The PDK used here is ASAP7 with modified .lib files: the timing, capacitance and power values were changed, while the .lef, .gds and wire RC files are unchanged. All results below are for the modified .lib, and differ from what the original PDK gives.

File: config.mk
export PLATFORM = asap7
export DESIGN_NAME = bump_nav_ctrl_flat
export DESIGN_NICKNAME = d
export VERILOG_FILES = /design/src/rtl/bump_nav_pkg.sv /design/src/rtl/bump_nav_ctrl_if.sv /design/src/rtl/bump_nav_ctrl_tick_gen.sv /design/src/rtl/bump_nav_ctrl.sv /design/src/flat_wrapper.sv
export SDC_FILE = /design/constraint.sdc
export NUM_CORES = 1
export LEC_CHECK = 0
export BUFFER_PORTS_ARGS = -buffer_cell BUFx2_ASAP7_75t_R
export CELL_PAD_IN_SITES_DETAIL_PLACEMENT = 0
export CELL_PAD_IN_SITES_GLOBAL_PLACEMENT = 1
export CORE_ASPECT_RATIO = 2
export CORE_UTILIZATION = 44
export CORNER = WC
export DETAILED_ROUTE_END_ITERATION = 10
export GPL_TIMING_DRIVEN = 0
export MAX_ROUTING_LAYER = M5
export PLACE_DENSITY_LB_ADDON = 0.2
export REMOVE_ABC_BUFFERS = 1
export SLEW_MARGIN = 5
export SYNTH_ARGS = -nofsm -noshare
export SYNTH_HDL_FRONTEND = slang
export SYNTH_SLANG_ARGS = --single-unit
export WC_NLDM_LIB_FILES = /design/modified/asap7sc7p5t_AO_RVT_SS_nldm_211120.lib /design/modified/asap7sc7p5t_INVBUF_RVT_SS_nldm_220122.lib /design/modified/asap7sc7p5t_OA_RVT_SS_nldm_211120.lib /design/modified/asap7sc7p5t_SIMPLE_RVT_SS_nldm_211120.lib /design/modified/asap7sc7p5t_SEQ_RVT_SS_nldm_220123.lib
File: constraint.sdc
# times in ps, capacitances in fF
create_clock -name clk -period 490 [get_ports clk]
set_input_delay 98 -clock clk [delete_from_list [all_inputs] [get_ports clk]]
set_output_delay 98 -clock clk [all_outputs]
set_load 1 [all_outputs]
File: src/rtl/bump_nav_pkg.sv
// Shared definitions for the bump-and-turn navigation controller.
// Contents: FSM state type, turn-direction type, motor decode constants,
// and a helper that sizes the maneuver tick timer.
package bump_nav_pkg;

  typedef enum logic [1:0] {
    ST_STOP,
    ST_FWD,
    ST_BACK,
    ST_TURN
  } state_t;

  typedef enum logic {
    TURN_LEFT,
    TURN_RIGHT
  } turn_dir_t;

  // Motor enables are active-low, directions are 1 = forward.
  typedef struct packed {
    logic le;
    logic re;
    logic ldir;
    logic rdir;
  } motor_t;

  localparam motor_t DEC_STOP   = motor_t'(4'b1111);
  localparam motor_t DEC_FWD    = motor_t'(4'b0011);
  localparam motor_t DEC_BACK   = motor_t'(4'b0000);
  localparam motor_t DEC_TURN_L = motor_t'(4'b0001);
  localparam motor_t DEC_TURN_R = motor_t'(4'b0010);

  // Timer must hold the doubled reverse length as well as the turn length.
  function automatic int timer_width(input int back_ticks, input int turn_ticks);
    return $clog2(2 * back_ticks + turn_ticks + 1);
  endfunction

endpackage

File: src/rtl/bump_nav_ctrl_if.sv
// Drive/sensor bundle of bump_nav_ctrl.
//   run            : drive enable (1 = go)
//   R_bump, L_bump : bumper switches, active-low, asynchronous
//   Le, Re         : motor enables, active-low
//   Ldir, Rdir     : motor directions, 1 = forward
//   busy           : high while reversing or turning
//   man_cnt        : saturating count of maneuvers started
// master = the side driving run/bumpers, slave = the controller.
interface bump_nav_ctrl_if #(
  parameter int CNT_W = 8
);

  logic             run;
  logic             R_bump;
  logic             L_bump;
  logic             Le;
  logic             Re;
  logic             Ldir;
  logic             Rdir;
  logic             busy;
  logic [CNT_W-1:0] man_cnt;

  modport master (
    output run, R_bump, L_bump,
    input  Le, Re, Ldir, Rdir, busy, man_cnt
  );

  modport slave (
    input  run, R_bump, L_bump,
    output Le, Re, Ldir, Rdir, busy, man_cnt
  );

endinterface

File: src/rtl/bump_nav_ctrl_tick_gen.sv
// tick_gen: free-running maneuver tick divider.
//   clk   : clock
//   reset : asynchronous active-low reset
//   clr   : synchronous restart at count 0
//   tick  : one-cycle pulse while the count sits at TICK_DIV-1
module tick_gen #(
  parameter int TICK_DIV = 2080000
) (
  input  logic clk,
  input  logic reset,
  input  logic clr,
  output logic tick
);

  localparam int CW = (TICK_DIV > 2) ? $clog2(TICK_DIV) : 1;
  localparam logic [CW-1:0] LAST = CW'(TICK_DIV - 1);

  logic [CW-1:0] cnt;

  always_ff @(posedge clk or negedge reset) begin
    if (!reset) begin
      cnt <= '0;
    end else if (clr || (cnt == LAST)) begin
      cnt <= '0;
    end else begin
      cnt <= cnt + 1'b1;
    end
  end

  // Not gated by clr: the controller derives clr from tick.
  assign tick = (cnt == LAST);

endmodule

File: src/rtl/bump_nav_ctrl.sv
// bump_nav_ctrl: bumper-driven navigation controller.
// Drives forward while run=1; on a bumper hit it reverses for BACK_TICKS
// ticks (doubled when both bumpers hit together), turns away for
// TURN_TICKS ticks, then resumes forward.
//   clk   : clock, all state on rising edge
//   reset : asynchronous active-low reset
//   bus   : bump_nav_ctrl_if.slave (run, bumpers in; motor controls,
//           busy and man_cnt out)
// Build option: define BUMP_DEBOUNCE_EN to require a bumper to stay low for
// DB_TICKS consecutive ticks before it is accepted.
module bump_nav_ctrl
  import bump_nav_pkg::*;
#(
  parameter int TICK_DIV   = 2080000,
  parameter int BACK_TICKS = 2,
  parameter int TURN_TICKS = 2,
  parameter int DB_TICKS   = 1,
  parameter int CNT_W      = 8
) (
  input logic            clk,
  input logic            reset,
  bump_nav_ctrl_if.slave bus
);

  localparam int TW = timer_width(BACK_TICKS, TURN_TICKS);

  if (TICK_DIV < 2) begin : g_bad_div
    $error("TICK_DIV must be >= 2");
  end
  if (BACK_TICKS < 1 || TURN_TICKS < 1) begin : g_bad_ticks
    $error("BACK_TICKS and TURN_TICKS must be >= 1");
  end
  if (DB_TICKS < 1) begin : g_bad_db
    $error("DB_TICKS must be >= 1");
  end

  // Bumper synchronizers; idle (released) value is high.
  logic [1:0] r_sync;
  logic [1:0] l_sync;

  always_ff @(posedge clk or negedge reset) begin
    if (!reset) begin
      r_sync <= '1;
      l_sync <= '1;
    end else begin
      r_sync <= {r_sync[0], bus.R_bump};
      l_sync <= {l_sync[0], bus.L_bump};
    end
  end

  logic tick;
  logic clr_tick;
  logic r_acc;
  logic l_acc;

  tick_gen #(
    .TICK_DIV(TICK_DIV)
  ) u_tick_gen (
    .clk  (clk),
    .reset(reset),
    .clr  (clr_tick),
    .tick (tick)
  );

`ifdef BUMP_DEBOUNCE_EN
  localparam int DB_W = $clog2(DB_TICKS + 1);
  localparam logic [DB_W-1:0] DB_FULL = DB_W'(DB_TICKS);

  logic [DB_W-1:0] db_r;
  logic [DB_W-1:0] db_l;

  // Count ticks seen while low; any high cycle restarts the count.
  always_ff @(posedge clk or negedge reset) begin
    if (!reset) begin
      db_r <= '0;
      db_l <= '0;
    end else begin
      if (r_sync[1]) begin
        db_r <= '0;
      end else if (tick && (db_r != DB_FULL)) begin
        db_r <= db_r + 1'b1;
      end
      if (l_sync[1]) begin
        db_l <= '0;
      end else if (tick && (db_l != DB_FULL)) begin
        db_l <= db_l + 1'b1;
      end
    end
  end

  assign r_acc = (db_r == DB_FULL);
  assign l_acc = (db_l == DB_FULL);
`else
  assign r_acc = ~r_sync[1];
  assign l_acc = ~l_sync[1];
`endif

  state_t           state;
  turn_dir_t        turn_dir;
  motor_t           mot;
  logic             busy_q;
  logic [TW-1:0]    timer;
  logic [CNT_W-1:0] man_cnt_q;

  logic enter_back;
  logic tmr_last;

  always_comb begin
    enter_back = (state == ST_FWD) && (r_acc || l_acc);
    tmr_last   = tick && (timer == TW'(1));
    clr_tick   = bus.run && (enter_back || ((state == ST_BACK) && tmr_last));
  end

  always_ff @(posedge clk or negedge reset) begin
    if (!reset) begin
      state     <= ST_STOP;
      turn_dir  <= TURN_LEFT;
      mot       <= DEC_STOP;
      busy_q    <= 1'b0;
      timer     <= '0;
      man_cnt_q <= '0;
    end else if (!bus.run) begin
      state  <= ST_STOP;
      mot    <= DEC_STOP;
      busy_q <= 1'b0;
    end else begin
      case (state)
        ST_STOP: begin
          state <= ST_FWD;
          mot   <= DEC_FWD;
        end
        ST_FWD: begin
          if (enter_back) begin
            state    <= ST_BACK;
            mot      <= DEC_BACK;
            busy_q   <= 1'b1;
            turn_dir <= r_acc ? TURN_LEFT : TURN_RIGHT;
            timer    <= (r_acc && l_acc) ? TW'(2 * BACK_TICKS) : TW'(BACK_TICKS);
            if (man_cnt_q != '1) begin
              man_cnt_q <= man_cnt_q + 1'b1;
            end
          end
        end
        ST_BACK: begin
          if (tmr_last) begin
            state <= ST_TURN;
            timer <= TW'(TURN_TICKS);
            mot   <= (turn_dir == TURN_LEFT) ? DEC_TURN_L : DEC_TURN_R;
          end else if (tick) begin
            timer <= timer - 1'b1;
          end
        end
        ST_TURN: begin
          if (tmr_last) begin
            state  <= ST_FWD;
            mot    <= DEC_FWD;
            busy_q <= 1'b0;
          end else if (tick) begin
            timer <= timer - 1'b1;
          end
        end
        default: begin
          state  <= ST_STOP;
          mot    <= DEC_STOP;
          busy_q <= 1'b0;
        end
      endcase
    end
  end

  assign bus.Le      = mot.le;
  assign bus.Re      = mot.re;
  assign bus.Ldir    = mot.ldir;
  assign bus.Rdir    = mot.rdir;
  assign bus.busy    = busy_q;
  assign bus.man_cnt = man_cnt_q;

endmodule
File: src/flat_wrapper.sv
// flat-port wrapper written by rule: the top's interface ports become plain ports
module bump_nav_ctrl_flat import bump_nav_pkg::*;
#(
  parameter int TICK_DIV   = 2080000,
  parameter int BACK_TICKS = 2,
  parameter int TURN_TICKS = 2,
  parameter int DB_TICKS   = 1,
  parameter int CNT_W      = 8
)
  (clk, reset, bus_run, bus_R_bump, bus_L_bump, bus_Le, bus_Re, bus_Ldir, bus_Rdir, bus_busy, bus_man_cnt);
  bump_nav_ctrl_if #(.CNT_W(CNT_W)) bus_i ();
  input logic clk;
  input logic reset;
  input wire logic [$bits(bus_i.run)-1:0] bus_run;
  input wire logic [$bits(bus_i.R_bump)-1:0] bus_R_bump;
  input wire logic [$bits(bus_i.L_bump)-1:0] bus_L_bump;
  output wire logic [$bits(bus_i.Le)-1:0] bus_Le;
  output wire logic [$bits(bus_i.Re)-1:0] bus_Re;
  output wire logic [$bits(bus_i.Ldir)-1:0] bus_Ldir;
  output wire logic [$bits(bus_i.Rdir)-1:0] bus_Rdir;
  output wire logic [$bits(bus_i.busy)-1:0] bus_busy;
  output wire logic [$bits(bus_i.man_cnt)-1:0] bus_man_cnt;
  assign bus_i.run = bus_run;
  assign bus_i.R_bump = bus_R_bump;
  assign bus_i.L_bump = bus_L_bump;
  assign bus_Le = bus_i.Le;
  assign bus_Re = bus_i.Re;
  assign bus_Ldir = bus_i.Ldir;
  assign bus_Rdir = bus_i.Rdir;
  assign bus_busy = bus_i.busy;
  assign bus_man_cnt = bus_i.man_cnt;
  bump_nav_ctrl #(.TICK_DIV(TICK_DIV), .BACK_TICKS(BACK_TICKS), .TURN_TICKS(TURN_TICKS), .DB_TICKS(DB_TICKS), .CNT_W(CNT_W)) u_core (.clk(clk), .reset(reset), .bus(bus_i));
endmodule
File: asap7_excerpts/config.mk
# Excerpt of asap7/config.mk
# The design's config.mk overrides what is set with ?=.
export DONT_USE_CELLS          = *x1p*_ASAP7* *xp*_ASAP7*
export DONT_USE_CELLS          += SDF* ICG*
export IO_PLACER_H             ?= M4
export IO_PLACER_V             ?= M5
export MIN_ROUTING_LAYER       ?= M2
export MIN_CLK_ROUTING_LAYER   ?= M4
export MAX_ROUTING_LAYER       ?= M7
File: asap7_excerpts/tech.lef
# Excerpt of asap7/lef/asap7_tech_1x_201209.lef
LAYER M1
  TYPE ROUTING ;
  DIRECTION VERTICAL ;
  PITCH 0.036 ;
  WIDTH 0.018 ;
END M1
LAYER M2
  TYPE ROUTING ;
  DIRECTION HORIZONTAL ;
  WIDTH 0.018 ;
  PITCH 0.045 0.036 ;
END M2
LAYER M3
  TYPE ROUTING ;
  DIRECTION VERTICAL ;
  PITCH 0.036 ;
  WIDTH 0.018 ;
END M3
LAYER M4
  TYPE ROUTING ;
  DIRECTION HORIZONTAL ;
  PITCH 0.048 ;
  WIDTH 0.024 ;
END M4
LAYER M5
  TYPE ROUTING ;
  DIRECTION VERTICAL ;
  PITCH 0.048 ;
  WIDTH 0.024 ;
END M5
LAYER M6
  TYPE ROUTING ;
  DIRECTION HORIZONTAL ;
  PITCH 0.064 ;
  WIDTH 0.032 ;
END M6
LAYER M7
  TYPE ROUTING ;
  DIRECTION VERTICAL ;
  PITCH 0.064 ;
  WIDTH 0.032 ;
  TYPE ROUTING ;
  DIRECTION VERTICAL ;
END M7
# Excerpt of asap7/lef/asap7sc7p5t_28_R_1x_220121a.lef
SITE asap7sc7p5t
  CLASS CORE ;
  SIZE 0.054 BY 0.270 ;
END asap7sc7p5t
File: asap7_excerpts/setRC.tcl
# Excerpt of asap7/setRC.tcl
# Resistance in kohm and capacitance in fF, per um of wire. Final timing uses extracted values instead.
set_layer_rc -layer M2 -resistance 4.62311E-02 -capacitance 1.84542E-01
set_layer_rc -layer M3 -resistance 3.63251E-02 -capacitance 1.53955E-01
set_layer_rc -layer M4 -resistance 2.03083E-02 -capacitance 1.89434E-01
set_layer_rc -layer M5 -resistance 1.93005E-02 -capacitance 1.71593E-01
set_layer_rc -layer M6 -resistance 1.18619E-02 -capacitance 1.76146E-01
set_layer_rc -layer M7 -resistance 1.25311E-02 -capacitance 1.47030E-01
set_wire_rc -signal -resistance 3.23151E-02 -capacitance 1.73323E-01
set_wire_rc -clock -resistance 5.13971E-02 -capacitance 1.44549E-01
File: asap7_excerpts/modified/cells.lib
/* Modified .lib (not the original ASAP7 values) */
/* An excerpt, not the whole library; the values are the modified ones that the flow read. Cells:
   for some kinds of gate, the type with the most total area after synthesis. It also covers part of
   the worst setup path after synthesis. Some of that path's arcs have their delay table, with only
   the index points near the path's slews and loads. The other tables are samples, cut to their
   first index points. Units and nominal conditions, the same in each file, are given once.
   Everything else is left out. */
/* /design/modified/asap7sc7p5t_AO_RVT_SS_nldm_211120.lib (modified) */
library (asap7sc7p5t_AO_RVT_SS_nldm_211120) {
  delay_model : table_lookup;
  capacitive_load_unit (1,ff);
  leakage_power_unit : "1pW";
  time_unit : "1ps";
  voltage_unit : "1V";
  nom_voltage : 0.63;
  lu_table_template (delay_template_7x7_x1) {
    variable_1 : input_net_transition;
    variable_2 : total_output_net_capacitance;
  }
  cell (AO21x1_ASAP7_75t_R) {
    area : 0.08748;
    leakage_power () {
      value : 1675.35;
    }
    pin (Y) {
      direction : output;
      function : "(A1 * A2) + (B)";
      timing () {
        related_pin : "A1";
        timing_sense : positive_unate;
        timing_type : combinational;
        cell_rise (delay_template_7x7_x1) {
          index_1 ("5, 10");
          index_2 ("0.72, 1.44");
          values ( \
            "21.3414, 25.8828", \
            "22.4336, 26.9776" \
          );
        }
      }
    }
    pin (A1) {
      direction : input;
      capacitance : 0.4682;
    }
    pin (A2) {
      direction : input;
      capacitance : 0.480709;
    }
    pin (B) {
      direction : input;
      capacitance : 0.481518;
    }
  }
}
/* /design/modified/asap7sc7p5t_INVBUF_RVT_SS_nldm_220122.lib (modified) */
library (asap7sc7p5t_INVBUF_RVT_SS_nldm_211120) {
  lu_table_template (delay_template_7x7_x1) {
    variable_1 : input_net_transition;
    variable_2 : total_output_net_capacitance;
  }
  power_lut_template (power_template_7x7_x1) {
    variable_1 : input_transition_time;
    variable_2 : total_output_net_capacitance;
  }
  cell (BUFx2_ASAP7_75t_R) {
    area : 0.0729;
    leakage_power () {
      value : 1225.84;
    }
    pin (Y) {
      direction : output;
      function : "A";
      internal_power () {
        related_pin : "A";
        rise_power (power_template_7x7_x1) {
          index_1 ("5, 10");
          index_2 ("1.44, 2.88, 5.76");
          values ( \
            "0.105439, 0.110242, 0.114", \
            "0.103982, 0.108623, 0.112422" \
          );
        }
      }
    }
    pin (A) {
      direction : input;
      capacitance : 0.41533;
    }
  }
  cell (BUFx6f_ASAP7_75t_R) {
    area : 0.1458;
    pin (Y) {
      direction : output;
      function : "A";
      timing () {
        related_pin : "A";
        timing_sense : positive_unate;
        timing_type : combinational;
        cell_fall (delay_template_7x7_x1) {
          index_1 ("10, 20, 40, 80");
          index_2 ("2.88, 5.76");
          values ( \
            "33.4291, 37.8089", \
            "38.0268, 42.4941", \
            "47.1092, 51.607", \
            "60.4833, 65.3193" \
          );
        }
      }
    }
    pin (A) {
      direction : input;
      capacitance : 0.917777;
    }
  }
  cell (INVx1_ASAP7_75t_R) {
    area : 0.04374;
    leakage_power () {
      value : 339.436;
    }
    pin (Y) {
      direction : output;
      function : "!A";
      timing () {
        related_pin : "A";
        timing_sense : negative_unate;
        timing_type : combinational;
        cell_rise (delay_template_7x7_x1) {
          index_1 ("5, 10, 20");
          index_2 ("0.72, 1.44");
          values ( \
            "11.9232, 17.548", \
            "14.0466, 19.7101", \
            "18.252, 24.0346" \
          );
        }
      }
    }
    pin (A) {
      direction : input;
      capacitance : 0.405136;
    }
  }
}
/* /design/modified/asap7sc7p5t_OA_RVT_SS_nldm_211120.lib (modified) */
library (asap7sc7p5t_OA_RVT_SS_nldm_211120) {
  lu_table_template (delay_template_7x7_x1) {
    variable_1 : input_net_transition;
    variable_2 : total_output_net_capacitance;
  }
  cell (OAI21x1_ASAP7_75t_R) {
    area : 0.11664;
    leakage_power () {
      value : 1641.92;
    }
    pin (Y) {
      direction : output;
      function : "(!A1 * !A2) + (!B)";
      timing () {
        related_pin : "A1";
        timing_sense : negative_unate;
        timing_type : combinational;
        cell_rise (delay_template_7x7_x1) {
          index_1 ("5, 10");
          index_2 ("0.72, 1.44");
          values ( \
            "15.8677, 20.7777", \
            "17.349, 22.2357" \
          );
        }
      }
    }
    pin (A1) {
      direction : input;
      capacitance : 0.822592;
    }
    pin (A2) {
      direction : input;
      capacitance : 0.699494;
    }
    pin (B) {
      direction : input;
      capacitance : 0.934048;
    }
  }
}
/* /design/modified/asap7sc7p5t_SIMPLE_RVT_SS_nldm_211120.lib (modified) */
library (asap7sc7p5t_SIMPLE_RVT_SS_nldm_211120) {
  lu_table_template (delay_template_7x7_x1) {
    variable_1 : input_net_transition;
    variable_2 : total_output_net_capacitance;
  }
  power_lut_template (power_template_7x7_x1) {
    variable_1 : input_transition_time;
    variable_2 : total_output_net_capacitance;
  }
  cell (AND3x1_ASAP7_75t_R) {
    area : 0.08748;
    leakage_power () {
      value : 874.524;
    }
    pin (Y) {
      direction : output;
      function : "(A * B * C)";
      internal_power () {
        related_pin : "C";
        rise_power (power_template_7x7_x1) {
          index_1 ("5, 10");
          index_2 ("0.72, 1.44");
          values ( \
            "0.110656, 0.114768", \
            "0.108015, 0.112036" \
          );
        }
      }
    }
    pin (A) {
      direction : input;
      capacitance : 0.438934;
    }
    pin (B) {
      direction : input;
      capacitance : 0.408906;
    }
    pin (C) {
      direction : input;
      capacitance : 0.408274;
    }
  }
  cell (AND4x1_ASAP7_75t_R) {
    area : 0.10206;
    pin (Y) {
      direction : output;
      function : "(A * B * C * D)";
      timing () {
        related_pin : "D";
        timing_sense : positive_unate;
        timing_type : combinational;
        cell_fall (delay_template_7x7_x1) {
          index_1 ("10, 20, 40, 80");
          index_2 ("0.72, 1.44");
          values ( \
            "24.9934, 29.0802", \
            "28.5065, 32.6018", \
            "35.1565, 39.2834", \
            "44.7853, 49.1024" \
          );
        }
      }
    }
    pin (A) {
      direction : input;
      capacitance : 0.442449;
    }
    pin (B) {
      direction : input;
      capacitance : 0.408753;
    }
    pin (C) {
      direction : input;
      capacitance : 0.405847;
    }
    pin (D) {
      direction : input;
      capacitance : 0.421185;
    }
  }
  cell (NAND2x1_ASAP7_75t_R) {
    area : 0.08748;
    leakage_power () {
      value : 581.343;
    }
    pin (Y) {
      direction : output;
      function : "(!A) + (!B)";
      timing () {
        related_pin : "A";
        timing_sense : negative_unate;
        timing_type : combinational;
        cell_rise (delay_template_7x7_x1) {
          index_1 ("5, 10");
          index_2 ("0.72, 1.44");
          values ( \
            "12.8318, 16.9005", \
            "14.2412, 18.345" \
          );
        }
      }
    }
    pin (A) {
      direction : input;
      capacitance : 0.665927;
    }
    pin (B) {
      direction : input;
      capacitance : 0.6656;
    }
  }
  cell (NOR2x1_ASAP7_75t_R) {
    area : 0.08748;
    leakage_power () {
      value : 635.689;
    }
    pin (Y) {
      direction : output;
      function : "(!A * !B)";
      timing () {
        related_pin : "A";
        timing_sense : negative_unate;
        timing_type : combinational;
        cell_rise (delay_template_7x7_x1) {
          index_1 ("5, 10, 20");
          index_2 ("0.72, 1.44");
          values ( \
            "19.5226, 26.0327", \
            "21.8075, 28.366", \
            "25.7631, 32.3705" \
          );
        }
      }
    }
    pin (A) {
      direction : input;
      capacitance : 0.82738;
    }
    pin (B) {
      direction : input;
      capacitance : 0.840976;
    }
  }
  cell (OR3x1_ASAP7_75t_R) {
    area : 0.08748;
    pin (Y) {
      direction : output;
      function : "(A) + (B) + (C)";
      timing () {
        related_pin : "A";
        timing_sense : positive_unate;
        timing_type : combinational;
        cell_fall (delay_template_7x7_x1) {
          index_1 ("20, 40, 80");
          index_2 ("0.72, 1.44, 2.88");
          values ( \
            "42.3622, 47.7767, 56.6166", \
            "47.795, 53.1759, 62.021", \
            "57.0236, 62.8581, 71.9034" \
          );
        }
      }
    }
    pin (A) {
      direction : input;
      capacitance : 0.389917;
    }
    pin (B) {
      direction : input;
      capacitance : 0.362741;
    }
    pin (C) {
      direction : input;
      capacitance : 0.363111;
    }
  }
  cell (OR4x1_ASAP7_75t_R) {
    area : 0.10206;
    leakage_power () {
      value : 919.326;
    }
    pin (Y) {
      direction : output;
      function : "(A) + (B) + (C) + (D)";
      timing () {
        related_pin : "C";
        timing_sense : positive_unate;
        timing_type : combinational;
        cell_fall (delay_template_7x7_x1) {
          index_1 ("40, 80");
          index_2 ("0.72, 1.44, 2.88, 5.76");
          values ( \
            "60.9146, 67.0906, 76.9989, 93.3701", \
            "67.1928, 73.4706, 83.4354, 99.9296" \
          );
        }
      }
    }
    pin (A) {
      direction : input;
      capacitance : 0.393331;
    }
    pin (B) {
      direction : input;
      capacitance : 0.362015;
    }
    pin (C) {
      direction : input;
      capacitance : 0.359156;
    }
    pin (D) {
      direction : input;
      capacitance : 0.372712;
    }
  }
  cell (TIEHIx1_ASAP7_75t_R) {
    area : 0.04374;
    leakage_power () {
      value : 0.575545;
    }
    pin (H) {
      direction : output;
      function : "1";
    }
  }
  cell (XNOR2x2_ASAP7_75t_R) {
    area : 0.16038;
    leakage_power () {
      value : 2230.37;
    }
    pin (Y) {
      direction : output;
      function : "(A * B) + (!A * !B)";
      timing () {
        related_pin : "A";
        timing_sense : positive_unate;
        timing_type : combinational;
        when : "B";
        cell_rise (delay_template_7x7_x1) {
          index_1 ("5, 10");
          index_2 ("1.44, 2.88");
          values ( \
            "41.8937, 49.6252", \
            "43.6323, 51.3665" \
          );
        }
      }
    }
    pin (A) {
      direction : input;
      capacitance : 0.631534;
    }
    pin (B) {
      direction : input;
      capacitance : 0.601154;
    }
  }
}
/* /design/modified/asap7sc7p5t_SEQ_RVT_SS_nldm_220123.lib (modified) */
library (asap7sc7p5t_SEQ_RVT_SS_nldm_220123) {
  lu_table_template (delay_template_7x7) {
    variable_1 : input_net_transition;
    variable_2 : total_output_net_capacitance;
  }
  power_lut_template (passive_power_template_7x1) {
    variable_1 : input_transition_time;
  }
  cell (DFFASRHQNx1_ASAP7_75t_R) {
    area : 0.37908;
    leakage_power () {
      value : 3804.17;
    }
    pin (QN) {
      direction : output;
      function : "IQN";
      timing () {
        related_pin : "CLK";
        timing_sense : non_unate;
        timing_type : rising_edge;
        cell_fall (delay_template_7x7) {
          index_1 ("5, 10");
          index_2 ("0.72, 1.44, 2.88");
          values ( \
            "84.3626, 94.1833, 109.089", \
            "86.2863, 96.1292, 111.038" \
          );
        }
      }
    }
    pin (CLK) {
      direction : input;
      capacitance : 0.360205;
      internal_power () {
        when : "(!D * !RESETN * !SETN * !QN)";
        rise_power (passive_power_template_7x1) {
          index_1 ("5, 10");
          values ( \
            "0.241986, 0.240193" \
          );
        }
      }
    }
    pin (D) {
      direction : input;
      capacitance : 0.438083;
    }
    pin (RESETN) {
      direction : input;
      capacitance : 0.584341;
    }
    pin (SETN) {
      direction : input;
      capacitance : 0.85192;
    }
    ff (IQN,IQNN) {
      clear : "!SETN";
      clocked_on : "CLK";
      next_state : "!D";
      preset : "!RESETN";
    }
  }
}
(results with the modified .lib)
After elaboration in Yosys (flattened, before gate mapping)

Index checks and enable logic that the tools add are counted.

Register bits after elaboration: 44
Output and inout bits: 13
Logic and storage cells: 67
Input port bits: 5

Reductions and logical operators: 15
Muxes and demuxes: 23
$add $sub $neg: 3
Bitwise operators: 2
Equal/unequal tests: 12

Operators by type and width:

| operator                                                                 | count |
|---|---|
| 21-bit by 1-bit adder with 21-bit output (second input constant)         | 1 |
| 21-bit == test (second input constant)                                   | 1 |
| 21-bit two-way mux                                                       | 1 |
| 4-bit two-way mux                                                        | 4 |
| 4-bit case mux with 4 select lines                                       | 1 |
| 3-bit two-way mux                                                        | 5 |
| 2-bit two-way mux                                                        | 5 |
| 3-bit by 2-bit inequality test with 1-bit output (second input constant) | 3 |
| 3-bit case mux with 3 select lines                                       | 1 |
| 3-bit AND reduction                                                      | 3 |
| 8-bit by 1-bit adder with 8-bit output (second input constant)           | 1 |
| 8-bit inequality test (second input constant)                            | 1 |
| 2-bit case mux with 4 select lines                                       | 1 |
| 4-bit AND reduction                                                      | 2 |
| 1-bit logical AND                                                        | 5 |
| 2-bit == test (second input constant)                                    | 2 |
| 1-bit two-way mux                                                        | 4 |
| 3-bit by 1-bit == test with 1-bit output (second input constant)         | 1 |
| 1-bit logical OR                                                         | 3 |
| 3-bit by 1-bit inequality test with 1-bit output (second input constant) | 1 |
| 3-bit nonzero test                                                       | 1 |
| 3-bit by 1-bit subtractor with 3-bit output (second input constant)      | 1 |
| 2-bit by 1-bit == test with 1-bit output (second input constant)         | 1 |
| 2-bit logical NOT                                                        | 1 |
| other kinds (4)                                                          | 5 |

Depth between registers and ports, before layout

Word-level depth: 7
Gate-level depth with buffers: 8
Depth with buffers taken out: 5

Cells and area by module

From an unflattened synthesis, not the netlist that was laid out.

Cells, all modules: 253
Area, all modules: 36.494 um2

By module, submodules not included:

| module        | cells each | instances | area an instance (um2) | sequential area each (um2) |
|---|---|---|---|---|
| bump_nav_ctrl | 125        | 1         | 18.298                 | 8.340 |
| tick_gen      | 128        | 1         | 18.196                 | 7.961 |

Worst setup path after synthesis

Ideal clock, no wire load.

Path kind: register -> register
Start point: register u_core.u_tick_gen.cnt[0]
End point: register u_core.timer[2]
Required time: 478.2 ps
Period minus slack after synthesis: 492.4 ps
Stages on the path, launching flop included: 8
Arrival time: 480.6 ps
Setup time: 11.8 ps
Buffers on the path: 2
Setup slack: -2.4 ps
Path through: DFFASRHQNx1 -> OR4x1 -> OR3x1 -> BUFx6f -> OR5x1 -> OR5x1 -> AND4x1 -> BUFx6f

Word-level cells in the longest chain between the ends: 4
Elaborated cells between the ends (all ways): 8
Those cells by class: eq/ne: 2; mux: 4; reduce/logical: 2

RTL lines:

| element                                                                   | line                         | text |
|---|---|---|
| start, declared                                                           | bump_nav_ctrl_tick_gen.sv:18 | `logic [CW-1:0] cnt;` |
| start signal, assigned                                                    | bump_nav_ctrl_tick_gen.sv:26 | `cnt <= cnt + 1'b1;` |
| 21-bit == test (*)                                                        | bump_nav_ctrl_tick_gen.sv:31 | `assign tick = (cnt == LAST);` |
| 3-bit two-way mux or 1-bit logical AND (tied branches)                    | n/a                          |  |
| 3-bit two-way mux, or another cell as far along                           | n/a                          |  |
| 3-bit case mux with 3 select lines or 4-bit AND reduction (tied branches) | n/a                          |  |
| end signal, assigned                                                      | bump_nav_ctrl.sv:138         | `timer <= (r_acc && l_acc) ? TW'(2 * BACK_TICKS) : TW'(BACK_TICKS);` |
| end signal, assigned                                                      | bump_nav_ctrl.sv:147         | `timer <= TW'(TURN_TICKS);` |
| end signal, assigned                                                      | bump_nav_ctrl.sv:150         | `timer <= timer - 1'b1;` |
| end, declared                                                             | bump_nav_ctrl.sv:102         | `logic [TW-1:0] timer;` |

Every way passes the cells marked *; elsewhere a longest branch is shown, timed or not. The select of a mux whose other input is x is not followed.
A chain may end at the register's enable or synchronous reset.

Final worst setup path

Start point: register u_core.u_tick_gen.cnt[2]
End point: register u_core.u_tick_gen.cnt[17]

Word-level cells in the longest chain between the ends: 7
Elaborated cells between the ends (all ways): 8
Those cells by class: add/sub: 1; eq/ne: 1; mux: 1; reduce/logical: 5

RTL lines:

| element                                                                                          | line                         | text |
|---|---|---|
| parallel branches: the longest is 6 deep, another holds 21-bit by 1-bit adder with 21-bit output | n/a                          |  |
| 21-bit two-way mux (*)                                                                           | bump_nav_ctrl_tick_gen.sv:23 | `end else if (clr \|\| (cnt == LAST)) begin` |

Mark *: on every way between the ends.

Cells and area after synthesis, for the excerpt's cell types

Cells by type:

| library cell     | count | area (um2) |
|---|---|---|
| DFFASRHQNx1      | 43    | 16.300 |
| AND3x1           | 22    | 1.925 |
| BUFx2            | 23    | 1.677 |
| NAND2x1          | 19    | 1.662 |
| OR4x1            | 15    | 1.531 |
| XNOR2x2          | 7     | 1.123 |
| INVx1            | 25    | 1.094 |
| OR3x1            | 11    | 0.962 |
| OAI21x1          | 7     | 0.816 |
| NOR2x1           | 6     | 0.525 |
| AO21x1           | 5     | 0.437 |
| BUFx6f           | 2     | 0.292 |
| AND4x1           | 2     | 0.204 |
| TIEHIx1          | 1     | 0.044 |
| other types (16) | 50    | 5.788 |
| all cells        | 238   | 34.380 |

Worst setup path after synthesis, arc by arc

Ideal clock, no wire load.

Path kind: register -> register
Clock arrival at the launching flip-flop: 0.0 ps

Arcs:

| library cell | pins    | transitions | input slew (ps) | fanout | load capacitance (fF) | cell delay (ps) | arrival at the output (ps) |
|---|---|---|---|---|---|---|---|
| DFFASRHQNx1  | CLK->QN | rise->fall  | 0.0             | 6      | 2.70                  | 105.3           | 105.3 |
| OR4x1        | C->Y    | fall->fall  | 61.2            | 6      | 2.55                  | 78.1            | 183.4 |
| OR3x1        | A->Y    | fall->fall  | 40.7            | 1      | 0.92                  | 49.4            | 232.9 |
| BUFx6f       | A->Y    | fall->fall  | 20.6            | 8      | 3.45                  | 39.2            | 272.0 |
| OR5x1        | E->Y    | fall->fall  | 17.5            | 2      | 1.10                  | 75.5            | 347.5 |
| OR5x1        | E->Y    | fall->fall  | 29.8            | 1      | 0.41                  | 70.8            | 418.3 |
| AND4x1       | D->Y    | fall->fall  | 22.5            | 1      | 0.92                  | 30.5            | 448.7 |
| BUFx6f       | A->Y    | fall->fall  | 14.8            | 1      | 0.43                  | 31.9            | 480.6 |

Arrival time: 480.6 ps
Required time: 478.2 ps
Setup slack: -2.4 ps

(results with the modified .lib)
==> impl_metrics.yaml <==
final_layout:
  n_antenna_cell: 0
  syn2layout_area_growth_pct: 15.6
  stdcell_area_um2: 39.7
  final_cells: 379
  fillers: 406
  fin_nets: 291
  drive_gt1_frac: 0.240
drt:
  firstDrtPassIters: 2
  postRouteAntennaNets: 0
  dr_wl_m4_um: 25
  drtIter0Drc: 51
  via_count: 2135
  wl_um: 536
  routedWlPerCell_um: 1.41
  vias_per_cell: 5.63
  drc: 0
  wl_m3_um: 272
  wl_m2_um: 217
yosys:
  synth_most_common_cell: "DFFASRHQNx1"
  synthCells: 238
  avgSynthCellArea_um2: 0.144
  synth_common_cells: "43 x DFFASRHQNx1, 25 x INVx1, 23 x BUFx2"
  synth_compound_area_frac: 0.101
  synth_xor_area_frac: 0.0420
  synth_ff_type: "DFFASRHQNx1"
  syn-cell-area_um2: 34.4
  ys_ff_latch: 43
  ys_warn_count: 1
  yosys.area.top_type: "DFFASRHQNx1"
  synth_cell_types: 30
  async_flop_share: 1.00
  synth_comb_area_leader: "simple AND/OR/NAND/NOR gates"
  netlist.area_leader.share: 0.474
  synthAdderAreaFrac: 0
  yosys.area_share.simple: 0.288
  yosysSeqAreaShare: 0.474
  synth.area.top_cells: "DFFASRHQNx1 47%, AND3x1 5.6%, BUFx2 4.9%"
clock_network:
  clock_sinks: 43
  cts-root-buf: "BUFx4"
  insertion_delay_ps: 106
  cts_buffers: 5
  clk_pin_slew_worst_paths_ps: 41
  clock_path_buffers: 2
  cts_htree_levels: 2
  tritoncts: "built"
power_and_ir_drop:
  power.density_mw_per_mm2: 5300
  vdd_ir_drop_max_v: 0.00103
  power.leakage_nw: 261
worst_setup_path:
  cp.arrival_ps: 560
  cp_max_fo: 8
  critical_path.slowest_cell: "DFFASRHQNx1"
  required_ps: 569
  worst-setup-path-type: "reg -> reg"
  crit_chain: "OR4x1 > OR3x2 > OR4x1 > XOR2x2 > AND2x2"
  path_delay_family: "simple AND/OR/NAND/NOR gates"
  path_common_cell: "OR4x1"
  startpoint_type: "flop"
  r2r-start: "u_core.u_tick_gen.cnt[2]"
  worst-path-buf-inv: 0
  max_stage_delay_ps: 114
  startpoint: "u_core.u_tick_gen.cnt[2]"
  worstSetupEndpointType: "flop"
sta:
  hold_viol: 0
  skew_ps: 6.26
  max-slew-margin-rel: 0.606
  tightest_slew_ps: 126
  period_minus_slack_ps: 481
  setup_viol: 0
  maxSlewViolCount: 0
  final.period_utilization: 0.982
  timing.fmax_mhz: 2080
job:
  maxCapViolations: 0
floorplanning:
  die_area_um2: 120
  num_rows: 46
  io_pins: 18
  core_um2: 77.1
  dieWidth_um: 8.25
  start_util: 0.446
  die_y_um: 14.5
worst_hold_path:
  holdCritPathClass: "in -> reg"
  hp-start: "bus_R_bump"
placed_design:
  gp_congestion: 0.509
  hpwl_um: 398
  placed_area_um2: 38.3
  place_inst: 363
  port_buffers: 17
global_route:
  grt_first_pass_wirelength_um: 896
  grt_use_total: 0.0771
  grt_start_max_net_pins: 23
  grt_pass1_vias: 1997
  grt_overflow_total: 0
run_status:
  status: "complete, no violations"
-- power breakdown --
group | total (mW) | internal (mW) | switching (mW) | leakage [nW]
sequential | 0.111 | 0.0978 | 0.0132 | 91.8
clock | 0.0331 | 0.0119 | 0.0212 | 6.21
combinational | 0.0662 | 0.0386 | 0.0274 | 163
-- area by class of cell --
type	instances	area (um2)	share of cell area
Tie cell	43	1.88	0.0473
Sequential cell	43	16.3	0.410
Timing Repair Buffer	26	2.29	0.0576
Multi-Input combinational cell	142	14.8	0.373
Inverter	25	1.09	0.0275
Clock inverter	3	0.160	0.00404
Clock buffer	5	0.510	0.0128
Tap cell	92	2.68	0.0675
-- flip-flops by register name, summed over array words and instances, names as in the netlist, 2 cells and up --
register and count:
u_core.u_tick_gen.cnt 21, u_core.bus.man_cnt 8, u_core.timer 3, u_core.l_sync 2, u_core.r_sync 2, u_core.state 2
-- logic make-up (layout without fill, tap and decap cells) --
| kind of cell | after synthesis | count (layout) |
|---|---|---|
| compound gates | 29 | 29 |
| xor+xnor | 9 | 9 |
| buf+inv | 52 | 59 |
| flops | 43 | 43 |
| other cells | 1 | 43 |
| simple gates | 104 | 104 |
-- cells in the final DEF (no fill, tap or decap), drive strengths merged, types with 3 or more instances in the layout --
| master | count |
|---|---|
| DFFASRHQN | 43 |
| TIEHI | 43 |
| BUF | 31 |
| INV | 28 |
| AND3 | 22 |
| NAND2 | 19 |
| OR4 | 15 |
| OR3 | 11 |
| OR2 | 8 |
| AND2 | 8 |
| OAI21 | 7 |
| XNOR2 | 7 |
| NOR2 | 7 |
| OR5 | 6 |
| AO21 | 5 |
| OA21 | 4 |
| AND5 | 3 |
| OA211 | 3 |
| AOI21 | 3 |
-- worst paths after layout --
| kind | to | slack [ps] | cells past startpoint |
|---|---|---|---|
| setup reg to reg | u_core.u_tick_gen.cnt[17] | 9 | 5 |
| setup / recovery | u_core.u_tick_gen.cnt[17] | 9 | 5 |
| min in group asynchronous | u_core.state[1] | 31 | 2 |
| hold reg to reg | u_core.r_sync[1] | 72 | 1 |
| hold / removal | u_core.r_sync[0] | 29 | 2 |
| max in group asynchronous | u_core.l_sync[0] | 318 | 3 |
-- through the flow --
stage,worst slack (ps),util,total power [mW],setup TNS (ps),hold WS (ps)
after floorplan,27.3,-,0.161,0,53.0
after global placement,-10.5,0.493,0.174,-21.0,72.1
after detailed placement,-14.7,0.497,0.175,-29.7,72.4
after CTS,1.53,0.514,0.211,0,23.8
after global routing,-0.907,0.515,0.219,-0.907,19.2
final,8.89,0.515,0.210,0,28.5
-- timing repair --
item,CTS,global route
gates cloned,0,0
resized for setup,0,1
setup buffers,4,1
hold endpoints to repair,8,0
hold buffers,3,0
endpoints found under the setup margin,3,1
-- routing by layer --
metal | global-route usage | share of wire
M2 | 0.129 | 0.40
M3 | 0.115 | 0.51
M4 | 0.0172 | 0.047
M5 | 0.0288 | 0.037
M6 | - | 0
M7 | - | 0
Power figures use the tool's default switching activity.
